===== config.mk =====
export PLATFORM = ihp-sg13g2
export DESIGN_NAME = point_accum_writer
export DESIGN_NICKNAME = d
export VERILOG_FILES = /design/src/rtl/point_accum_writer_pkg.sv /design/src/rtl/point_accum_writer_lane.sv /design/src/rtl/point_accum_writer.sv
export SDC_FILE = /design/constraint.sdc
export NUM_CORES = 2
export LEC_CHECK = 0
export ABC_AREA = 1
export BUFFER_PORTS_ARGS = -buffer_cell sg13g2_buf_2
export CAP_MARGIN = 5
export CELL_PAD_IN_SITES_DETAIL_PLACEMENT = 0
export CELL_PAD_IN_SITES_GLOBAL_PLACEMENT = 1
export CORE_MARGIN = 20
export CORE_UTILIZATION = 40
export DETAILED_ROUTE_END_ITERATION = 7
export HOLD_SLACK_MARGIN = 0.03
export PLACE_DENSITY_LB_ADDON = 0.2
export SYNTH_ARGS = -nofsm -noshare
export SYNTH_HDL_FRONTEND = slang
export SYNTH_SLANG_ARGS = --single-unit

===== constraint.sdc =====
create_clock -name clk -period 5.05 [get_ports clk]
set_input_delay 1.01 -clock clk [delete_from_list [all_inputs] [get_ports clk]]
set_output_delay 1.01 -clock clk [all_outputs]
set_load 0.01 [all_outputs]

===== src/rtl/point_accum_writer_pkg.sv =====
// point_accum_writer_pkg
//   Shared constants, types and helpers for the pointwise accumulate/write stage.
//   LANES / CH_GROUP_SHIFT describe the 8-channel grouping of every beat,
//   acc_word_t is one slot of eight per-lane accumulators, and sat_to_data
//   clamps an accumulator value into the signed output lane range.
package point_accum_writer_pkg;

    localparam int LANES          = 8;
    localparam int CH_GROUP_SHIFT = 3;
    localparam int DATA_WIDTH     = 8;
    localparam int ACC_WIDTH      = 16;
    localparam int MAX_OC_GROUPS  = 8;
    localparam int ADDR_WIDTH     = 17;
    localparam int SLOT_WIDTH     = $clog2(MAX_OC_GROUPS);

    localparam logic signed [ACC_WIDTH-1:0] DATA_MAX = ACC_WIDTH'((2 ** (DATA_WIDTH - 1)) - 1);
    localparam logic signed [ACC_WIDTH-1:0] DATA_MIN = ACC_WIDTH'(-(2 ** (DATA_WIDTH - 1)));

    typedef logic signed [ACC_WIDTH-1:0] acc_lane_t;
    typedef acc_lane_t [LANES-1:0]       acc_word_t;

    // Clamp an accumulator value to the signed DATA_WIDTH range.
    function automatic logic signed [DATA_WIDTH-1:0] sat_to_data(input logic signed [ACC_WIDTH-1:0] v);
        logic signed [ACC_WIDTH-1:0] c;
        if (v > DATA_MAX)
            c = DATA_MAX;
        else if (v < DATA_MIN)
            c = DATA_MIN;
        else
            c = v;
        return c[DATA_WIDTH-1:0];
    endfunction

endpackage


===== src/rtl/point_accum_writer_lane.sv =====
// point_acc_lane
//   One lane of the accumulator datapath (purely combinational).
//   Ports:
//     acc_prev  - stored partial sum for this lane/slot
//     lane_val  - incoming signed lane value
//     first     - beat starts a new sum (input-channel base 0)
//     relu      - clamp negative results to zero
//     sum       - new partial sum, saturated to ACC_WIDTH
//     result    - sum clamped to DATA_WIDTH, ReLU applied
module point_acc_lane
    import point_accum_writer_pkg::*;
(
    input  logic [ACC_WIDTH-1:0]  acc_prev,
    input  logic [DATA_WIDTH-1:0] lane_val,
    input  logic                  first,
    input  logic                  relu,
    output logic [ACC_WIDTH-1:0]  sum,
    output logic [DATA_WIDTH-1:0] result
);

    logic [ACC_WIDTH:0]     wide;
    logic [ACC_WIDTH-1:0]   lane_ext;
    logic [DATA_WIDTH-1:0]  clamped;

    // One guard bit catches overflow: the top two bits differ only when the
    // true sum left the ACC_WIDTH signed range, and the guard bit gives the sign.
    always_comb begin
        lane_ext = {{(ACC_WIDTH - DATA_WIDTH){lane_val[DATA_WIDTH-1]}}, lane_val};
        wide     = {acc_prev[ACC_WIDTH-1], acc_prev} + {lane_ext[ACC_WIDTH-1], lane_ext};
        if (first)
            sum = lane_ext;
        else if (wide[ACC_WIDTH] != wide[ACC_WIDTH-1])
            sum = wide[ACC_WIDTH] ? {1'b1, {(ACC_WIDTH-1){1'b0}}} : {1'b0, {(ACC_WIDTH-1){1'b1}}};
        else
            sum = wide[ACC_WIDTH-1:0];
        clamped = sat_to_data(sum);
        result  = (relu && clamped[DATA_WIDTH-1]) ? '0 : clamped;
    end

endmodule


===== src/rtl/point_accum_writer.sv =====
// point_accum_writer
//   Accumulates 8-lane beats across input-channel groups per output-channel
//   slot, then clamps/ReLUs and writes each finished word to the feature buffer.
//   Ports:
//     clk, rst                      - clock, synchronous active-high reset
//     in_valid, in_data             - beat qualifier and eight signed lanes
//     in_ic_sel, in_oc_sel          - input/output channel bases of the beat
//     in_h, in_w                    - pixel coordinate of the beat
//     input_channel, output_channel,
//     output_size, relu_en          - layer config, latched at frame start
//     wr_en, wr_addr, wr_data       - registered buffer write
//     frame_done                    - pulses with the final write of a frame
//     busy                          - frame in progress
//     seq_err                       - sticky protocol-violation flag
module point_accum_writer
    import point_accum_writer_pkg::*;
(
    input  logic                          clk,
    input  logic                          rst,
    input  logic                          in_valid,
    input  logic [DATA_WIDTH*LANES-1:0]   in_data,
    input  logic [7:0]                    in_ic_sel,
    input  logic [7:0]                    in_oc_sel,
    input  logic [7:0]                    in_h,
    input  logic [7:0]                    in_w,
    input  logic [7:0]                    input_channel,
    input  logic [7:0]                    output_channel,
    input  logic [7:0]                    output_size,
    input  logic                          relu_en,
    output logic                          wr_en,
    output logic [ADDR_WIDTH-1:0]         wr_addr,
    output logic [DATA_WIDTH*LANES-1:0]   wr_data,
    output logic                          frame_done,
    output logic                          busy,
    output logic                          seq_err
);

    logic [7:0]             cfg_ic;
    logic [7:0]             cfg_oc;
    logic [7:0]             cfg_size;
    logic                   cfg_relu;

    acc_word_t              acc [MAX_OC_GROUPS];
    logic [7:0]             expected_ic [MAX_OC_GROUPS];

    logic [7:0]             eff_ic;
    logic [7:0]             eff_oc;
    logic [7:0]             eff_size;
    logic                   eff_relu;
    logic [5:0]             oc_groups;
    logic                   last_ic;
    logic                   first;
    logic                   slot_ok;
    logic [SLOT_WIDTH-1:0]  slot;
    logic [ADDR_WIDTH-1:0]  addr_next;
    logic                   frame_end;
    acc_word_t              sum_word;
    logic [DATA_WIDTH*LANES-1:0] out_word;

    // The first beat of a frame must already use the port config, because
    // it may also be the last beat (1x1 single group frame).
    always_comb begin
        eff_ic    = busy ? cfg_ic   : input_channel;
        eff_oc    = busy ? cfg_oc   : output_channel;
        eff_size  = busy ? cfg_size : output_size;
        eff_relu  = busy ? cfg_relu : relu_en;
        oc_groups = 6'((9'(eff_oc) + 9'd7) >> CH_GROUP_SHIFT);
        last_ic   = (eff_ic <= 8'd8) || (in_ic_sel >= eff_ic - 8'd8);
        first     = (in_ic_sel == 8'd0);
        slot_ok   = (in_oc_sel >> CH_GROUP_SHIFT) < 8'(MAX_OC_GROUPS);
        slot      = SLOT_WIDTH'(in_oc_sel >> CH_GROUP_SHIFT);
        addr_next = ADDR_WIDTH'((24'(in_h) * 24'(eff_size) + 24'(in_w)) * 24'(oc_groups) + 24'(slot));
        frame_end = (in_h == eff_size - 8'd1) && (in_w == eff_size - 8'd1)
                    && (6'(slot) == oc_groups - 6'd1);
    end

    // Eight identical lanes share the selected slot and the beat's flags.
    for (genvar k = 0; k < LANES; k++) begin : g_lane
        point_acc_lane u_lane (
            .acc_prev (acc[slot][k]),
            .lane_val (in_data[k*DATA_WIDTH +: DATA_WIDTH]),
            .first    (first),
            .relu     (eff_relu),
            .sum      (sum_word[k]),
            .result   (out_word[k*DATA_WIDTH +: DATA_WIDTH])
        );
    end

    // Config latch, slot storage, sequence checker and the output register.
    // Out-of-range slots only raise seq_err; they touch no slot and never write.
    // A frame-ending write clears busy even on the beat that set it.
    always_ff @(posedge clk) begin
        if (rst) begin
            cfg_ic     <= '0;
            cfg_oc     <= '0;
            cfg_size   <= '0;
            cfg_relu   <= 1'b0;
            busy       <= 1'b0;
            seq_err    <= 1'b0;
            wr_en      <= 1'b0;
            wr_addr    <= '0;
            wr_data    <= '0;
            frame_done <= 1'b0;
            for (int i = 0; i < MAX_OC_GROUPS; i++) begin
                acc[i]         <= '0;
                expected_ic[i] <= '0;
            end
        end else begin
            wr_en      <= 1'b0;
            frame_done <= 1'b0;
            if (in_valid) begin
                if (!busy) begin
                    cfg_ic   <= input_channel;
                    cfg_oc   <= output_channel;
                    cfg_size <= output_size;
                    cfg_relu <= relu_en;
                    busy     <= 1'b1;
                end
                if (!slot_ok) begin
                    seq_err <= 1'b1;
                end else begin
                    if (in_ic_sel != expected_ic[slot])
                        seq_err <= 1'b1;
                    expected_ic[slot] <= last_ic ? 8'd0 : expected_ic[slot] + 8'd8;
                    acc[slot]         <= sum_word;
                    if (last_ic) begin
                        wr_en   <= 1'b1;
                        wr_addr <= addr_next;
                        wr_data <= out_word;
                        if (frame_end) begin
                            frame_done <= 1'b1;
                            busy       <= 1'b0;
                        end
                    end
                end
            end
        end
    end

endmodule


# Yosys cells after proc, flatten, opt, wreduce, memory -nomap -nowiden
# Memory sizes are Yosys's and may differ from the RTL's.
# Cells that the tools add are included.
# op_classes
bitwise_logic,3
mux,72
reduce_logical,18
eq_ne,13
n_addsub,15
mul,2
order_cmp,19
shift,0
div,0
# ops
operator,count
$mux 16,24
$mux 8,29
$add 16x8->17,9
$gt 16x8->1 const B,8
$lt 16x8->1 const B,8
$mux 128,1
$reduce_or 128->1,1
$add 17x3->17,1
$mul 17x6->17,1
$eq 8x8->1,2
$mul 8x8->16,1
$mux 1,16
$logic_and 1x1->1,10
$add 8x3->9 const B,1
$add 8x4->8 const B,1
$ge 8x8->1,1
$le 8x4->1 const B,1
$logic_not 8->1,1
$ne 1x1->1,8
$ne 8x8->1,1
$reduce_or 8->1,1
$sub 8x1->8 const B,1
$sub 8x4->8 const B,1
$eq 3x6->1,1
10 further kinds,13
# totals
memories,2
output_inout_bits,85
ramBits,1088
rom_bits,0
regBits,110
latch_bits,0
elab_cells,154
# mem_list
memory,depth,width,read_ports,rd_ports_with_merged_regs,write_ports,line_no,rtl
acc,8,128,1,0,8,point_accum_writer.sv:43,acc_word_t acc [MAX_OC_GROUPS];
expected_ic,8,8,1,0,8,point_accum_writer.sv:44,logic [7:0] expected_ic [MAX_OC_GROUPS];

# Logic depth before layout (Yosys ltp)
# An unclocked memory read counts as a cell.
# logic_depth
depth_word,10
depth_mapped,59
depth_no_buf,56

# Cells and area by module
# A second synthesis with hierarchy kept.
# unflattened
cells_unflattened,7830
hier_area_um2,117321.1
# modules_own_cells
mod,seq_area_each_um2,cells_each,area_per_inst_um2,n_inst
point_accum_writer,58688.6,6406,103867.6,1
point_acc_lane,0.0,178,1681.7,8

# Worst setup path after synthesis
# OpenSTA, ideal clock, no wires.
# synth_path
kind,input-to-reg
startpoint,input port output_size[0]
endpoint,register wr_addr[16]
slack_ps,633
path_stages,42
t_required_ps,4928
setup_ps,122
arrival_time_ps,4294
path_cell_list,nand2_2 nand2_2 buf_16 nand2_2 xnor2_1 xnor2_1 xnor2_1 xnor2_1 nand2b_1 buf_4 nand3_1 buf_8 inv_2 a21oi_2 o21ai_1 nand2_2 nand2_2 nand2_2 [... 6 more ...] nand3_1 nand2_2 nand2_2 nand2_2 a21oi_2 nand3_1 nand3_1 nand3_1 nand2_2 xnor2_1 nand2_2 nand2_2 nand3_1 nand2_2 nand2_1 nand2_2 nand2_2 a21oi_2
# synth_between
elab_chain_cells,5
# synth_rtl
item,line_no,rtl
from (decl),point_accum_writer.sv:28,"input logic [7:0] output_size,"
$mux 8,n/a,
$mul 8x8->16,point_accum_writer.sv:72,addr_next = ADDR_WIDTH'((24'(in_h) * 24'(eff_size) + 24'(in_w)) * 24'(oc_groups) + 24'(slot));
$add 16x8->17,point_accum_writer.sv:72,
$mul 17x6->17,point_accum_writer.sv:72,
$add 17x3->17,point_accum_writer.sv:72,
to (signal assigned),point_accum_writer.sv:128,wr_addr <= addr_next;
to (decl),point_accum_writer.sv:31,"output logic [ADDR_WIDTH-1:0] wr_addr,"
# Every way passes these cells.
# A chain may end at the register's enable or synchronous reset.

# Final worst setup path
# layout_path
startpoint,input port in_oc_sel[5]
endpoint,register wr_data[6]
# layout_between
elab_chain_cells,10
# layout_rtl
item,line_no,rtl
from (decl),point_accum_writer.sv:23,"input logic [7:0] in_oc_sel,"
$mem_v2 8x128,n/a,
$add 16x8->17,point_accum_writer_lane.sv:29,"wide = {acc_prev[ACC_WIDTH-1], acc_prev} + {lane_ext[ACC_WIDTH-1], lane_ext};"
$mux 16 / $ne 1x1->1 (equally long branches),"point_accum_writer_lane.sv:33, point_accum_writer_lane.sv:32",
$mux 16,point_accum_writer_lane.sv:32,else if (wide[ACC_WIDTH] != wide[ACC_WIDTH-1])
$mux 16,point_accum_writer_lane.sv:30,if (first)
$lt 16x8->1,point_accum_writer_pkg.sv:27,else if (v < DATA_MIN)
$mux 8,point_accum_writer_pkg.sv:27,
$mux 8,point_accum_writer_pkg.sv:25,if (v > DATA_MAX)
$logic_and 1x1->1,point_accum_writer_lane.sv:37,result = (relu && clamped[DATA_WIDTH-1]) ? '0 : clamped;
$mux 8,point_accum_writer_lane.sv:37,
to (signal assigned),point_accum_writer.sv:129,wr_data <= out_word;
to (decl),point_accum_writer.sv:32,"output logic [DATA_WIDTH*LANES-1:0] wr_data,"
# Parallel ways exist; a longest one is shown, timed or not.

==> results.cfg <==
[sta]
relSlewSlack = 0.640
whs_ps = 286
worst_slew_pin_slew_ps = 902
post-route-period-util = 0.939
finalSetupViolations = 0
drv_fanout = 2
finClkSkew_ps = 19.1
period_needed_ps = 4740
finalHoldViolations = 0
drv_slew = 0
fmax_mhz = 211
setup_ws_ps = 307

[critical_path]
cp_common_cell = nand2_1
path_class = input pin to register
r2r_start = busy
end_kind = register
startpoint = in_oc_sel[5]
worstPathArrival_ps = 5040
max_stage_delay_ps = 350
required_ps = 5350
critPathSlowestCell = nand3_1
crit_fanout = 8
reg2reg_depth = 43
startpoint_type = input pin

[grt]
grt_pass1_vias = 59048
grt_max_degree = 17
grt_use_total = 0.115
grt_pass1_wl_um = 452000
antenna_found_initial = 6
grt-ovfl-total = 0

[yosys]
yosysWarnings = 1
syn_inst = 7746
synthXorXnorAreaFrac = 0.0411
synth_area_leader_cell = dfrbpq_1
ys_types = 36
ys_ff_latch = 1198
yosysSeqAreaShare = 0.502
synth-simple-area-share = 0.204
avgSynthCellArea_um2 = 15.1
yosys-top-cells-area = dfrbpq_1, nand2_1, o21ai_1
netlist_area_um2 = 117000
synthMuxAreaShare = 0
synth_top_area_share = 0.502
synth_comb_area_leader = simple AND/OR/NAND/NOR gates
synth_compound_area_frac = 0.179

[placed_design]
place.gp.congestion = 0.463
place_ws_ps = -491
dp.final_hpwl_um = 239000
postPlaceCellArea_um2 = 130000
portBuffers = 205

[worst_hold_path]
hp-class = register to register
hp-start = acc[7][59]
min_path_cells = 2

[routing]
drtIter0Drc = 2788
wl_per_cell_um = 31.6
metal3_length_um = 144000
drc = 0
vias_per_cell = 5.98
wirelength_um = 308000
drt-metal2-wl_um = 155000
vias = 58247
wl_metal4_um = 8730
drt-pass1-iter-count = 6
ant_nets = 0

[floorplan]
die-area_um2 = 337000
rows = 142
initial_core_util = 0.403
io_pins = 209
core_area_um2 = 290000
taps = 0
die_x_um = 581
die_h_um = 581

[flow_run]
drv_cap = 0

[cells_and_area]
final_cell_mix = nand2_1, o21ai_1, tiehi, dfrbpq_1, buf_1
utilization = 0.482
layout_commonest_cell = nand2_1
seq_area_um2 = 58700
syn2layout_area_growth_pct = 19.4
multi_input_area_um2 = 49700
final_cell_area_um2 = 140000
fin_nets = 9851
n_fill_cell = 17336
post_route_cells_drive_above_1_share = 0.0838

[clock_network]
clock_sinks = 1198
h-tree-depth = 5
max-clock-path-buffers = 4
root_buffer = buf_16
cts_tree = built
holdBufCountCts = 0
clkTransAtPathRegs_ps = 30
numCtsBuffers = 200
clk_latency_ps = 440

[power_and_ir_drop]
power.leakage_nw = 10100
power_density_nw_per_um2 = 209
max-vdd-ir-drop_uv = 30100

[outcome]
run_status = finished, violations left
violations = max-fanout violations
==> repair_timing <==
| item | CTS | global route |
|---|---|---|
| endpoints found under the setup margin | 0 | 152 |
| setup buffers | 0 | 14 |
| gates resized for setup | 0 | 25 |
==> kinds of logic (layout without fill, tap and decap cells) <==
family                 Yosys count  count (layout)
flip-flops                    1198            1198
AND/OR/NAND/NOR               2965            2965
AO/OA/AOI/OAI                 2158            2158
other                            1            1203
XOR/XNOR                       331             331
buffers and inverters         1093            1887
==> where the power goes <==
part / switching, W / internal (W)
Combinational: 0.00443 / 0.00248
Clock: 0.00309 / 0.00607
Sequential: 0.0000460 / 0.0130
Total: 0.00757 / 0.0216
==> final timing paths <==
kind                  to  slack (ps)
max reg2reg  wr_addr[15]         570
min reg2reg   acc[7][59]         290
min           acc[7][59]         290
max           wr_data[6]         310
==> layout make-up <==
cell class	instances	share of cell area
sequential	1198	0.420
multi-input combinational	5454	0.356
timing repair buffer	1256	0.0766
clock buffer	211	0.0684
tie	1198	0.0622
inverter	419	0.0168
antenna	5	0.000195
clock inverter	1	0.0000390
==> critical path, delay by kind of cell <==
family | cells | cell delay, ps
simple gates | 22 | 2110
compound gates | 11 | 1170
buf+inv | 7 | 610
xor+xnor | 1 | 150
==> registers in the layout, indices dropped and copies added, names as in the netlist, 8 cells and up <==
name         cells
expected_ic     64
wr_data         64
cfg_ic           8
wr_addr         17
cfg_size         8
cfg_oc           8
acc           1024
==> cells in the mapped netlist <==
cell type / n
dfrbpq_1: 1198
nand3_1: 271
a22oi_1: 567
a21oi_1: 203
inv_2: 19
tiehi: 1
nor4_1: 8
a221oi_1: 13
o21ai_1: 1316
nand2b_1: 104
nor2_2: 29
xor2_1: 115
a21o_1: 48
buf_4: 101
inv_8: 2
nand4_1: 159
xnor2_1: 216
buf_16: 4
nand2_1: 1811
or2_1: 16
inv_1: 397
inv_4: 1
nor3_1: 24
nor2b_1: 66
nand2b_2: 6
buf_2: 112
nor2b_2: 2
buf_1: 437
nor2_1: 266
nand3b_1: 32
nor3_2: 2
nand2_2: 135
a21oi_2: 11
and2_1: 33
buf_8: 20
or3_1: 1
==> layer usage <==
metal / up-vias / global-route usage / share of wire
Metal1: 29797 / - / -
Metal2: 27266 / 0.264 / 0.50
Metal3: 1155 / 0.198 / 0.47
Metal4: 29 / 0.00210 / 0.028
Metal5: - / 0.000259 / 0.0014
==> through the flow <==
step | power, W | TNS [ps] | instances
finish | 0.0291 | 0 | 9742
global route | 0.0304 | -28.1 | 9737
detailed placement | 0.0200 | -34540 | 9512
global placement | 0.0200 | -22870 | 9512
CTS | 0.0291 | 0 | 9724
floorplan | 0.0186 | 0 | 8943
Note: power is estimated with default switching activity, not from simulation.
